[src/rtl/imem_loader.sv]
// imem_loader: byte-stream writer for the 16-bit word-addressed instruction memory; holds the CPU while loading.
// Optional trailing checksum byte enabled by defining IMEM_LOADER_CHECKSUM_EN.
`default_nettype none

module imem_loader #(
   parameter int ADDR_W = 10,
   parameter int DEPTH  = 1024
) (
   input  logic              clock,
   input  logic              reset,
   input  logic              start,
   input  logic              byte_valid,
   input  logic [7:0]        byte_data,
   output logic              byte_ready,
   output logic              mem_we,
   output logic [ADDR_W-1:0] mem_addr,
   output logic [15:0]       mem_wdata,
   output logic              cpu_hold,
   output logic              done,
   output logic              error,
   output logic [ADDR_W:0]   words_loaded
);

   typedef enum logic [2:0] {
      S_IDLE    = 3'd0,
      S_LEN_HI  = 3'd1,
      S_LEN_LO  = 3'd2,
      S_DATA_HI = 3'd3,
      S_DATA_LO = 3'd4,
      S_CHK     = 3'd5,
      S_DONE    = 3'd6,
      S_ERR     = 3'd7
   } state_t;

   localparam logic [15:0] DEPTH16 = 16'(DEPTH);

   state_t            state;
   logic [7:0]        len_hi;
   logic [7:0]        data_hi;
   logic [ADDR_W:0]   n_words;
`ifdef IMEM_LOADER_CHECKSUM_EN
   logic [7:0]        csum;
`endif

   logic              xfer;
   logic [15:0]       len_full;
   logic [ADDR_W:0]   next_count;
   logic              last_word;

   assign xfer       = byte_valid & byte_ready;
   assign len_full   = {len_hi, byte_data};
   assign next_count = words_loaded + {{ADDR_W{1'b0}}, 1'b1};
   assign last_word  = (next_count == n_words);

   always_ff @(posedge clock) begin
      if (reset) begin
         state        <= S_IDLE;
         byte_ready   <= 1'b0;
         mem_we       <= 1'b0;
         mem_addr     <= '0;
         mem_wdata    <= '0;
         cpu_hold     <= 1'b0;
         done         <= 1'b0;
         error        <= 1'b0;
         words_loaded <= '0;
         len_hi       <= '0;
         data_hi      <= '0;
         n_words      <= '0;
`ifdef IMEM_LOADER_CHECKSUM_EN
         csum         <= '0;
`endif
      end else begin
         mem_we <= 1'b0;
         done   <= 1'b0;
         case (state)
            S_IDLE, S_DONE, S_ERR: begin
               if (start) begin
                  state        <= S_LEN_HI;
                  byte_ready   <= 1'b1;
                  cpu_hold     <= 1'b1;
                  error        <= 1'b0;
                  words_loaded <= '0;
`ifdef IMEM_LOADER_CHECKSUM_EN
                  csum         <= '0;
`endif
               end
            end
            S_LEN_HI: begin
               if (xfer) begin
                  len_hi <= byte_data;
                  state  <= S_LEN_LO;
               end
            end
            S_LEN_LO: begin
               if (xfer) begin
                  if (len_full == 16'd0) begin
                     state      <= S_DONE;
                     done       <= 1'b1;
                     cpu_hold   <= 1'b0;
                     byte_ready <= 1'b0;
                  end else if (len_full > DEPTH16) begin
                     state      <= S_ERR;
                     error      <= 1'b1;
                     cpu_hold   <= 1'b0;
                     byte_ready <= 1'b0;
                  end else begin
                     n_words <= len_full[ADDR_W:0];
                     state   <= S_DATA_HI;
                  end
               end
            end
            S_DATA_HI: begin
               if (xfer) begin
                  data_hi <= byte_data;
`ifdef IMEM_LOADER_CHECKSUM_EN
                  csum    <= csum ^ byte_data;
`endif
                  state   <= S_DATA_LO;
               end
            end
            S_DATA_LO: begin
               if (xfer) begin
                  // Write lands one cycle after the low byte; index advances with it.
                  mem_we       <= 1'b1;
                  mem_addr     <= words_loaded[ADDR_W-1:0];
                  mem_wdata    <= {data_hi, byte_data};
                  words_loaded <= next_count;
`ifdef IMEM_LOADER_CHECKSUM_EN
                  csum         <= csum ^ byte_data;
`endif
                  if (last_word) begin
`ifdef IMEM_LOADER_CHECKSUM_EN
                     state      <= S_CHK;
`else
                     state      <= S_DONE;
                     done       <= 1'b1;
                     cpu_hold   <= 1'b0;
                     byte_ready <= 1'b0;
`endif
                  end else begin
                     state <= S_DATA_HI;
                  end
               end
            end
`ifdef IMEM_LOADER_CHECKSUM_EN
            S_CHK: begin
               if (xfer) begin
                  cpu_hold   <= 1'b0;
                  byte_ready <= 1'b0;
                  if (byte_data == csum) begin
                     state <= S_DONE;
                     done  <= 1'b1;
                  end else begin
                     state <= S_ERR;
                     error <= 1'b1;
                  end
               end
            end
`endif
            default: begin
               state      <= S_IDLE;
               byte_ready <= 1'b0;
               cpu_hold   <= 1'b0;
            end
         endcase
      end
   end

endmodule

`default_nettype wire

[config.mk]
export PLATFORM = ihp-sg13g2
export DESIGN_NAME = imem_loader
export DESIGN_NICKNAME = d
export VERILOG_FILES = /design/src/rtl/imem_loader.sv
export SDC_FILE = /design/constraint.sdc
export NUM_CORES = 1
export LEC_CHECK = 0
export BUFFER_PORTS_ARGS = -buffer_cell sg13g2_buf_2
export CORE_ASPECT_RATIO = 1.4
export CORE_UTILIZATION = 30
export DETAILED_ROUTE_END_ITERATION = 16
export SYNTH_ARGS = -nofsm -noshare
export SYNTH_HDL_FRONTEND = slang
export SYNTH_SLANG_ARGS = --single-unit
[constraint.sdc]
create_clock -name clock -period 1.4 [get_ports clock]
set_clock_uncertainty 0.2 [all_clocks]
set_input_delay 0.14 -clock clock [delete_from_list [all_inputs] [get_ports clock]]
set_output_delay 0.14 -clock clock [all_outputs]
set_load 0.05 [all_outputs]
Word-level counts from Yosys, hierarchy flattened
Cells that the tools add are included.
{"block": "op_classes", "add_sub_neg": 1, "n_lt_le_gt_ge": 1, "n_eq_ne": 16, "mux": 30, "n_bitwise": 5, "n_reduce_logical": 15}
{"operator": "two-way mux 3 bit", "n": 8}
{"operator": "two-way mux 11 bit", "n": 2}
{"operator": "one-hot mux 11 bit (2 select lines)", "n": 1}
{"operator": "> comparator 16 x 11 -> 1 bit (second input constant)", "n": 1}
{"operator": "logical NOT 16 bit", "n": 1}
{"operator": "inequality test 2 bit (second input constant)", "n": 8}
{"operator": "two-way mux 1 bit", "n": 15}
{"operator": "one-hot mux 3 bit (5 select lines)", "n": 1}
{"operator": "adder 11 x 1 -> 11 bit (second input constant)", "n": 1}
{"operator": "equality test 11 bit", "n": 1}
{"operator": "AND reduction 5 bit", "n": 2}
{"operator": "equality test 3 bit (second input constant)", "n": 3}
{"operator": "equality test 3 x 2 -> 1 bit (second input constant)", "n": 2}
{"operator": "AND reduction 2 bit", "n": 3}
{"operator": "AND reduction 6 bit", "n": 1}
{"operator": "NOT 1 bit", "n": 4}
{"operator": "one-hot mux 1 bit (2 select lines)", "n": 2}
{"operator": "one-hot mux 1 bit (4 select lines)", "n": 1}
{"operator": "AND reduction 4 bit", "n": 1}
{"operator": "nonzero test 2 bit", "n": 2}
{"operator": "OR reduction 2 bit", "n": 2}
{"operator": "equality test 3 x 1 -> 1 bit (second input constant)", "n": 1}
{"operator": "logical NOT 3 bit", "n": 1}
{"operator": "inequality test 3 bit (second input constant)", "n": 1}
{"operator": "other kinds (3)", "n": 3}
{"block": "word_totals", "reg_bits": 71, "input_bits": 12, "elab_cells": 79}

Longest topological paths before layout
Gate-level depths: netlist of the first run.
{"block": "logic_depth", "ltp_word": 5, "mapped_depth": 8, "mapped_depth_nobuf": 6}

Worst setup path after synthesis of the first run
Ideal clock, no wire load.
{"block": "synth_path", "path_type": "register to register", "startpoint": "reg words_loaded[2]", "endpoint": "reg cpu_hold", "setup_time_ns": 0.119, "t_arrival_ns": 1.359, "t_required_ns": 1.081, "path_slack_ns": -0.278, "stages_incl_launch_ff": 8, "path_buffers": 1, "path_cell_list": "dfrbpq_1 > and4_1 > buf_8 > nand4_1 > mux2_1 > nand3_1 > or3_1 > a21o_1"}
{"block": "synth_between", "elab_chain_cells": 4}
{"element": "start: declaration", "line": "21", "rtl": "output logic [ADDR_W:0] words_loaded"}
{"element": "start signal: assignment", "line": "127", "rtl": "words_loaded <= next_count;"}
{"element": "adder 11 x 1 -> 11 bit", "line": "52", "rtl": "assign next_count = words_loaded + {{ADDR_W{1'b0}}, 1'b1};"}
{"element": "equality test 11 bit", "line": "53", "rtl": "assign last_word = (next_count == n_words);"}
{"element": "inequality test 2 bit (no source line)"}
{"element": "AND reduction 6 bit (no source line)"}
{"element": "end signal: assignment", "line": "62", "rtl": "cpu_hold <= 1'b0;"}
{"element": "end signal: assignment", "line": "80", "rtl": "cpu_hold <= 1'b1;"}
{"element": "end signal: assignment", "line": "99", "rtl": "cpu_hold <= 1'b0;"}
{"element": "end: declaration", "line": "18", "rtl": "output logic cpu_hold,"}
No other way between the ends.
A chain may end at the register's enable or synchronous reset.

Final worst setup path of the first run
Same ends and word-level chain as after synthesis.

==> impl_metrics.env, run 1 <==
export IMPL_outcome="complete, but fails checks"
export IMPL_violations="fanout limit, setup timing"
export IMPL_seq_area_frac_synth=0.512
export IMPL_synth_top_area_share=0.512
export IMPL_cp_end_kind="flop"
export IMPL_worst_slew_pin_transition_ns=0.172
export IMPL_hp_class="reg2reg"
export IMPL_total_power_w=0.00549
export IMPL_die_area_mm2=0.0346
export IMPL_antenna_found_initial=0
export IMPL_grt_use_metal4=0.000911
export IMPL_crit_type="reg2reg"
export IMPL_placed_cells=611
export IMPL_setup_viol=15
export IMPL_area_growth_pct=40.3
export IMPL_fin_crit_ns=1.50
export IMPL_cts_buffer_depth=2
export IMPL_max_slew_margin_rel=0.931
export IMPL_clk_latency_ns=0.29
export IMPL_fmax_mhz=667
export IMPL_drv_fanout=1
export IMPL_multiInputGateArea_mm2=0.00305
export IMPL_stdcell_count=663
export IMPL_arrival_ns=1.48
export IMPL_cp_required_ns=1.38
export IMPL_dieWidth_um=162
export IMPL_cp_max_fo=4
export IMPL_vdd_ir_drop_max_mv=10.4
export IMPL_nWellTaps=0
export IMPL_metal2_usage=0.169
export IMPL_num_nets_final=662
export IMPL_drt_iter0_drc=198
export IMPL_fin_crit_sh=1.07
export IMPL_dr_total_vias=3545
export IMPL_timing_rr_start="words_loaded[2]"
export IMPL_grt_pass1_wl_mm=23.9
export IMPL_yosysUniqueCellTypes=34
export IMPL_root_buffer="buf_8"
export IMPL_cts_sinks=71
export IMPL_drive_above_1_share=0.192
export IMPL_core_area_mm2=0.0220
export IMPL_syn_inst=419
export IMPL_num_rows=46
export IMPL_grt_overflow=0
export IMPL_route_antenna_remaining_nets=0
export IMPL_start_util=0.308
export IMPL_regArea_mm2=0.00349
export IMPL_hpwlAfterDp_mm=12.1
export IMPL_routabilityCongestion=0.489
export IMPL_avgSynthCellArea_um2=16.2
export IMPL_grt_busiest_layer="Metal2"
export IMPL_cts_tree="done"
export IMPL_timing_final_hold_violations=0
export IMPL_cap_violations=0
export IMPL_nFillCells=1355
export IMPL_yosys_top_cells_area="dfrbpq_1 (51%), nand2_1 (8.1%), a21oi_1 (8.0%)"
export IMPL_die_h_um=213
export IMPL_hp_start="mem_addr[5]"
export IMPL_power_density_mw_per_mm2=576
export IMPL_hold_path_end="mem_addr[5]"
export IMPL_tns_ns=-0.632
export IMPL_drv_slew=0
export IMPL_firstDrtPassIters=4
export IMPL_grt_util_metal3=0.0849
export IMPL_path_clk_slew_ns=0.03
export IMPL_syn_cell_area_mm2=0.00679
export IMPL_avgRoutedWirePerCell_um=23.2
export IMPL_grt_max_degree=17
export IMPL_hold_ws_ns=0.0956
export IMPL_pin_count=54
export IMPL_power_leakage_nw=835
export IMPL_ys_seq_elements=71
export IMPL_grt_pass1_vias=3516
export IMPL_cts_buffers=17
export IMPL_via_per_inst=5.35
export IMPL_drc=0
export IMPL_rsz0062_at_grt="yes"
export IMPL_startpoint_type="flop"
export IMPL_reg2reg_setup_slack_ns=-0.1
export IMPL_final_core_util=0.433
export IMPL_htree_num_levels=4
export IMPL_drt_total_wl_mm=15.4
export IMPL_r2r_cells=6
export IMPL_worst_slack_ns=-0.0999
export IMPL_hold_depth=2
export IMPL_synth_top_cell_by_area="dfrbpq_1"
export IMPL_worstReg2RegEnd="cpu_hold"
export IMPL_diodes=0
export IMPL_globalRouteTotalUtil=0.0613
export IMPL_ys_warn_count=1
export IMPL_port_buffer_count=53
-- cell usage after synthesis --
library cell,count
or2_1,3
and3_1,3
buf_1,18
a22oi_1,5
nor2_2,3
o21ai_1,29
and4_1,4
nand2_1,76
nand3b_1,2
a21oi_2,1
or4_1,2
nand2b_1,16
nor3_2,1
a21oi_1,60
buf_4,1
or3_1,1
nor3_1,9
nor2b_1,5
a21o_1,4
dfrbpq_1,71
and2_1,16
tiehi,1
mux2_2,2
nor2_1,22
nor4_1,4
buf_8,3
nand4_1,9
nand3_1,4
xnor2_1,5
mux2_1,15
nand2_2,3
inv_1,7
buf_2,7
xor2_1,7
-- state kept, by name, summed over array words and instances (netlist names) --
signal        count
len_hi            8
mem_we            1
mem_wdata        16
data_hi           8
error             1
state             3
mem_addr         10
done              1
cpu_hold          1
n_words          11
words_loaded     11
-- routing by layer --
metal,routed length (um),vias to the layer above
Metal5,0,-
Metal4,686,0
Metal3,5710,92
Metal2,9010,1553
Metal1,-,1900
-- repair_timing --
| item | CTS | global route |
|---|---|---|
| hold endpoints to repair | 38 | 0 |
| setup endpoints to repair | 15 | 54 |
| pin swaps | 8 | 11 |
| setup buffers | 4 | 5 |
| resized for setup | 7 | 20 |
| hold buffers | 11 | 0 |
| cloned | 0 | 0 |
-- placed cells by master (no fill, tap or decap), types with 20 or more instances in the layout --
cell	count
buf_1	83
nand2_1	75
buf_2	72
tiehi	71
dfrbpq_1	64
a21oi_1	59
o21ai_1	29
nor2_1	20
-- worst max-delay path by stage --
| stage | end | start | cells past startpoint | slack (ns) |
|---|---|---|---|---|
| after floorplan | done | words_loaded[0] | 8 | -0.14 |
| after global placement | done | words_loaded[2] | 7 | -0.11 |
| after detailed placement | done | words_loaded[2] | 7 | -0.15 |
| after CTS | done | words_loaded[0] | 7 | -0.10 |
| after global routing | done | words_loaded[2] | 7 | -0.17 |
| final | cpu_hold | words_loaded[2] | 6 | -0.1 |
-- cell families (layout without fill, tap and decap cells) --
group,Yosys count,in the layout,synth area share
buf+inv,36,210,0.0467
compound gates,99,99,0.136
flops,71,71,0.512
other cells,1,71,0.00107
xor+xnor,12,12,0.0256
simple gates,183,183,0.232
mux,17,17,0.0459
-- cell type report --
cell class,instances,share of cell area
Multi-Input combinational cell,311,0.320
Tie cell,71,0.0541
Clock inverter,9,0.00514
Sequential cell,71,0.366
Timing Repair Buffer,171,0.168
Clock buffer,23,0.0832
Inverter,7,0.00400
-- worst max-delay path, cell delays in order (launching register included) --
cell,delay (ns)
dfrbpq_2,0.19
and4_2,0.23
nand4_1,0.18
mux2_1,0.19
nand3_1,0.09
or3_1,0.19
a21o_1,0.11
-- where the power goes --
part / switching (W) / internal [W]
Sequential: 0.00000804 / 0.00276
Combinational: 0.000124 / 0.0000754
Clock: 0.000743 / 0.00177
-- through the flow --
stage	instance area (um2)	setup WS (ns)
after floorplan	7330	-0.144
after global placement	8320	-0.114
after detailed placement	8320	-0.147
after CTS	9400	-0.101
after global routing	9530	-0.173
final	9530	-0.0999
(Power assumes the default switching activity.)
==> inputs of run 2 (changes only) <==
--- a/config.mk
+++ b/config.mk
@@ -9,6 +9,7 @@
 export CORE_ASPECT_RATIO = 1.4
 export CORE_UTILIZATION = 30
 export DETAILED_ROUTE_END_ITERATION = 16
+export PLACE_DENSITY_LB_ADDON = 0.05
 export SYNTH_ARGS = -nofsm -noshare
 export SYNTH_HDL_FRONTEND = slang
 export SYNTH_SLANG_ARGS = --single-unit
==> impl_metrics.env, run 2 (synthesis gave the netlist of run 1 again) <==
export IMPL_hp_class="in2reg"
export IMPL_path_clk_slew_ns=0.03
export IMPL_outcome="complete, but fails checks"
export IMPL_grt_max_degree=17
export IMPL_drv_fanout=1
export IMPL_cp_max_fo=4
export IMPL_worst_slack_ns=-0.149
export IMPL_dr_total_vias=3360
export IMPL_drive_above_1_share=0.205
export IMPL_grt_util_metal3=0.0938
export IMPL_cp_required_ns=1.38
export IMPL_core_area_mm2=0.0220
export IMPL_htree_num_levels=4
export IMPL_crit_type="reg2reg"
export IMPL_grt_use_metal4=0
export IMPL_via_per_inst=5.11
export IMPL_pin_count=54
export IMPL_slowest_delay_ns=0.20
export IMPL_timing_final_hold_violations=0
export IMPL_comb_power_share=0.036
export IMPL_die_area_mm2=0.0346
export IMPL_rsz0062_at_grt="yes"
export IMPL_pwr_share_clk=0.459
export IMPL_clk_latency_ns=0.29
export IMPL_fin_crit_sh=1.11
export IMPL_crit_path_cell_trace="nand4_1 -> buf_8 -> mux2_1 -> o21ai_1 -> nand4_1 -> o21ai_1 -> and2_1"
export IMPL_cts_sinks=71
export IMPL_routabilityCongestion=0.471
export IMPL_top_register="mem_wdata"
export IMPL_grt_busiest_layer="Metal2"
export IMPL_port_buffer_count=53
export IMPL_dieWidth_um=162
export IMPL_swShare=0.163
export IMPL_nWellTaps=0
export IMPL_cts_buffers=17
export IMPL_p_int_w=0.00460
export IMPL_cts_buffer_depth=2
export IMPL_start_util=0.308
export IMPL_power_leakage_nw=831
export IMPL_antenna_found_initial=0
export IMPL_arrival_ns=1.53
export IMPL_largest_reg_flops=16
export IMPL_grt_overflow=0
export IMPL_grt_pass1_vias=3565
export IMPL_layout_commonest_cell="nand2_1"
export IMPL_area_growth_pct=40.6
export IMPL_cp_end_kind="flop"
export IMPL_max_slew_margin_rel=0.928
export IMPL_power_density_mw_per_mm2=575
export IMPL_setup_viol=12
export IMPL_die_h_um=213
export IMPL_avgRoutedWirePerCell_um=23.9
export IMPL_violations="fanout limit, setup timing"
export IMPL_tns_ns=-0.547
export IMPL_drt_iter0_drc=158
export IMPL_pwr_share_seq=0.505
export IMPL_num_rows=46
export IMPL_top_regs="mem_wdata x16, n_words x11, words_loaded x11"
export IMPL_cap_violations=0
export IMPL_metal2_usage=0.177
export IMPL_cp_slowest_cell="dfrbpq_2"
export IMPL_cts_tree="done"
export IMPL_netSwitchingPower_w=0.000896
export IMPL_drv_slew=0
export IMPL_drt_total_wl_mm=15.7
export IMPL_fmax_mhz=645
export IMPL_worst_slew_pin_transition_ns=0.181
export IMPL_hpwlAfterDp_mm=12.3
export IMPL_nFillCells=1373
export IMPL_pre_cts_ws_ns=-0.245
export IMPL_root_buffer="buf_8"
export IMPL_mostFrequentLayoutCells="nand2_1 (76), buf_1 (74), buf_2 (72)"
export IMPL_grt_pass1_wl_mm=24.9
export IMPL_vdd_ir_drop_max_mv=30.1
export IMPL_startpoint_type="flop"
export IMPL_fin_crit_ns=1.55
export IMPL_firstDrtPassIters=4
export IMPL_num_nets_final=658
export IMPL_drc=0
export IMPL_route_antenna_remaining_nets=0
export IMPL_diodes=0
export IMPL_globalRouteTotalUtil=0.0654
==> run 2: power groups by stage <==
stage          registers (W)  logic (W)  clock network (W)
2_1_floorplan        0.00280  0.0000925                  0
3_5_place_dp         0.00280   0.000178                  0
3_3_place_gp         0.00280   0.000178                  0
4_1_cts              0.00277   0.000192            0.00257
5_1_grt              0.00277   0.000221            0.00267
6_report             0.00277   0.000196            0.00252
==> run 2: final timing paths <==
check / from / endpoint / slack, ns / cells after the start
setup / recovery: words_loaded[2] / done / -0.15 / 7
hold / removal: byte_data[1] / len_hi[1] / 0.02 / 4
setup reg to reg: words_loaded[2] / done / -0.15 / 7
hold reg to reg: mem_wdata[2] / mem_wdata[2] / 0.09 / 2
==> run 2: final cells by class <==
| type | count | area [um2] | area share |
|---|---|---|---|
| Timing Repair Buffer | 167 | 1640 | 0.172 |
| Clock inverter | 9 | 49.0 | 0.00513 |
| Multi-Input combinational cell | 311 | 3040 | 0.318 |
| Inverter | 7 | 38.1 | 0.00399 |
| Tie cell | 71 | 515 | 0.0539 |
| Sequential cell | 71 | 3490 | 0.366 |
| Clock buffer | 21 | 778 | 0.0815 |
==> run 2: repair_timing <==
item / 4_1_cts / 5_1_grt
hold endpoints to repair: 25 / 0
setup endpoints to repair: 23 / 57
hold buffers: 8 / 0
gates cloned: 0 / 0
gates resized for setup: 4 / 23
pin swaps: 11 / 17
setup buffers: 10 / 3
==> run 2: stage by stage <==
step	hold WS (ns)	cells	power (W)	util	cell area (um2)
floorplan	0.0458	489	0.00289	-	7330
global placement	0.0832	609	0.00298	0.381	8390
detailed placement	0.0881	609	0.00298	0.381	8390
CTS	0.00715	657	0.00553	0.429	9460
global route	0.0249	657	0.00566	0.434	9560
finish	0.0182	657	0.00549	0.434	9560
==> run 2: worst max-delay path: cells and delay by family (launching register included) <==
family	cells	cell delay [ns]
AND/OR/NAND/NOR	3	0.47
multiplexers	1	0.12
AO/OA/AOI/OAI	2	0.31
buffers and inverters	1	0.12
flip-flops	1	0.20
==> run 2: per-layer routing <==
metal   routed length [um]  share of wire
Metal5                   0              0
Metal4                  76         0.0048
Metal3                6210           0.39
Metal2                9430           0.60
==> inputs of run 3 (changes only) <==
--- a/config.mk
+++ b/config.mk
@@ -5,11 +5,13 @@
 export SDC_FILE = /design/constraint.sdc
 export NUM_CORES = 1
 export LEC_CHECK = 0
+export ABC_AREA = 1
 export BUFFER_PORTS_ARGS = -buffer_cell sg13g2_buf_2
 export CORE_ASPECT_RATIO = 1.4
-export CORE_UTILIZATION = 30
+export CORE_UTILIZATION = 51
 export DETAILED_ROUTE_END_ITERATION = 16
 export PLACE_DENSITY_LB_ADDON = 0.05
 export SYNTH_ARGS = -nofsm -noshare
 export SYNTH_HDL_FRONTEND = slang
 export SYNTH_SLANG_ARGS = --single-unit
+export TNS_END_PERCENT = 30
==> impl_metrics.env, run 3 <==
export IMPL_num_rows=34
export IMPL_cap_violations=0
export IMPL_synthFlopType="dfrbpq_1"
export IMPL_syn_inst=399
export IMPL_cts_buffer_depth=2
export IMPL_via_per_inst=5.05
export IMPL_startpoint_type="flop"
export IMPL_mostFrequentLayoutCells="buf_1 (87), inv_1 (79), tiehi (71), buf_2 (71), dfrbpq_1 (66)"
export IMPL_seq_area_frac_synth=0.562
export IMPL_drt_total_wl_mm=12.6
export IMPL_rsz0062_at_grt="yes"
export IMPL_setup_viol=7
export IMPL_fin_crit_ns=1.78
export IMPL_worst_slack_ns=-0.376
export IMPL_diodes=0
export IMPL_max_slew_margin_rel=0.906
export IMPL_outcome="complete, but fails checks"
export IMPL_num_nets_final=658
export IMPL_clk_latency_ns=0.34
export IMPL_die_area_mm2=0.0212
export IMPL_cp_max_fo=5
export IMPL_largest_reg_flops=16
export IMPL_power_leakage_nw=243
export IMPL_worst_slew_pin_transition_ns=0.236
export IMPL_synth_top_cell_by_area="dfrbpq_1"
export IMPL_drv_slew=0
export IMPL_globalRouteTotalUtil=0.0866
export IMPL_core_area_mm2=0.0119
export IMPL_hp_class="in2reg"
export IMPL_synthTopCellsByCount="dfrbpq_1 (71), inv_1 (71), a21oi_1 (64), o21ai_1 (59)"
export IMPL_yosysUniqueCellTypes=24
export IMPL_drive_above_1_share=0.205
export IMPL_cp_end_kind="flop"
export IMPL_cts_sinks=71
export IMPL_antenna_found_initial=0
export IMPL_port_buffer_count=53
export IMPL_start_util=0.520
export IMPL_ys_seq_elements=71
export IMPL_htree_num_levels=4
export IMPL_grt_pass1_wl_mm=20.2
export IMPL_violations="fanout limit, setup timing"
export IMPL_final_core_util=0.743
export IMPL_cts_buffers=17
export IMPL_cp_required_ns=1.42
export IMPL_total_power_w=0.00550
export IMPL_grt_overflow=0
export IMPL_hpwlAfterDp_mm=9.50
export IMPL_drt_iter0_drc=186
export IMPL_power_density_mw_per_mm2=622
export IMPL_dr_total_vias=3329
export IMPL_root_buffer="buf_4"
export IMPL_firstDrtPassIters=4
export IMPL_fmax_mhz=563
export IMPL_ys_warn_count=1
export IMPL_avgRoutedWirePerCell_um=19.1
export IMPL_path_clk_slew_ns=0.04
export IMPL_drv_fanout=1
export IMPL_vdd_ir_drop_max_mv=6.23
export IMPL_crit_type="reg2reg"
export IMPL_arrival_ns=1.79
export IMPL_tns_ns=-1.71
export IMPL_top_regs="mem_wdata x16, n_words x11, words_loaded x11"
export IMPL_yosys_top_cells_area="dfrbpq_1 (56%), a21oi_1 (9.4%), o21ai_1 (8.6%)"
export IMPL_area_growth_pct=43.0
export IMPL_top_register="mem_wdata"
export IMPL_pin_count=54
export IMPL_route_antenna_remaining_nets=0
export IMPL_synth_top_area_share=0.562
export IMPL_wl_metal3_mm=4.74
export IMPL_timing_final_hold_violations=0
export IMPL_metal4WireLength_um=449
export IMPL_drc=0
export IMPL_top_layer="Metal5"
export IMPL_avgSynthCellArea_um2=15.5
export IMPL_syn_cell_area_mm2=0.00619
export IMPL_grt_max_degree=17
export IMPL_cts_tree="done"
export IMPL_routabilityCongestion=0.491
export IMPL_layout_commonest_cell="buf_1"
export IMPL_nWellTaps=0
export IMPL_dieWidth_um=128
export IMPL_die_h_um=165
export IMPL_metal2Wirelength_mm=7.40
export IMPL_fin_crit_sh=1.27
export IMPL_grt_pass1_vias=3327
run 3: cell count changes after synthesis, sizes merged, moves of 6 or more:
cell and delta:
xnor2 +7, nand2b -13, inv +65, nand2 -48, nand4 -7, buf -8
and2 -16, o21ai +30, nand3 +6, mux2 -17, xor2 -6
run 3: critical path, cell delays in order (launching register included):
cell and delay [ns]:
dfrbpq_2 0.21, buf_2 0.09, xnor2_1 0.12, xnor2_1 0.12, nand2_1 0.07, nor2_1 0.06, nand2_1 0.07, nor2_2 0.07
nand2_1 0.07, nor2_1 0.06, nand2_1 0.06, nor2_1 0.06, nand3_1 0.09, buf_4 0.10, nand2_2 0.04, nand2_2 0.05
nand2b_2 0.03, nor2b_2 0.09
run 3: path summary, 6_finish.rpt:
path | slack [ns] | cells after the start | to | from
min reg2reg | 0.09 | 2 | data_hi[0] | data_hi[0]
max reg2reg | -0.38 | 17 | cpu_hold | words_loaded[1]
min | 0.002 | 6 | error | byte_valid
max | -0.38 | 17 | cpu_hold | words_loaded[1]
run 3: report_power, final:
group	internal, W	total [W]	switching (W)
sequential	0.00293	0.00297	0.0000437
clock	0.000929	0.00151	0.000586
combinational	0.000415	0.00102	0.000600
run 3: cells by family (layout without fill, tap and decap cells):
kind of cell / count (synthesis) / in the layout / synth area share
xor+xnor: 13 / 13 / 0.0305
compound gates: 133 / 133 / 0.198
buf+inv: 93 / 283 / 0.0882
simple gates: 88 / 88 / 0.120
flops: 71 / 71 / 0.562
other cells: 1 / 71 / 0.00117
run 3: repair_timing:
| item | CTS | global route |
|---|---|---|
| hold buffers | 12 | 0 |
| endpoints found under the setup margin | 51 | 54 |
| setup buffers | 5 | 10 |
| endpoints found under the hold margin | 43 | 0 |
| resized for setup | 5 | 34 |
| pin swaps | 2 | 8 |
run 3: per-stage QoR:
stage               cell area [um2]  setup slack, ns  hold slack, ns  instances
finish                         8850           -0.376         0.00178        659
global placement               7890           -0.286          0.0828        600
detailed placement             7890           -0.343          0.0873        600
global route                   8850           -0.530         0.00783        659
CTS                            8630           -0.342          0.0272        649
floorplan                      6710           -0.378        -0.00732        469
run 3: final cells by class:
class,count,area [um2]
clock buffer,23,435
clock inverter,9,49.0
fill,570,3060
inverter,72,396
multi-input combinational,234,2240
sequential,71,3490
tie,71,515
timing repair buffer,179,1730
run 3: layer usage:
layer   vias up  track usage
Metal2     1426        0.243
Metal3       98        0.117
Metal5        -            0
Metal4        4      0.00112
Metal1     1801            -
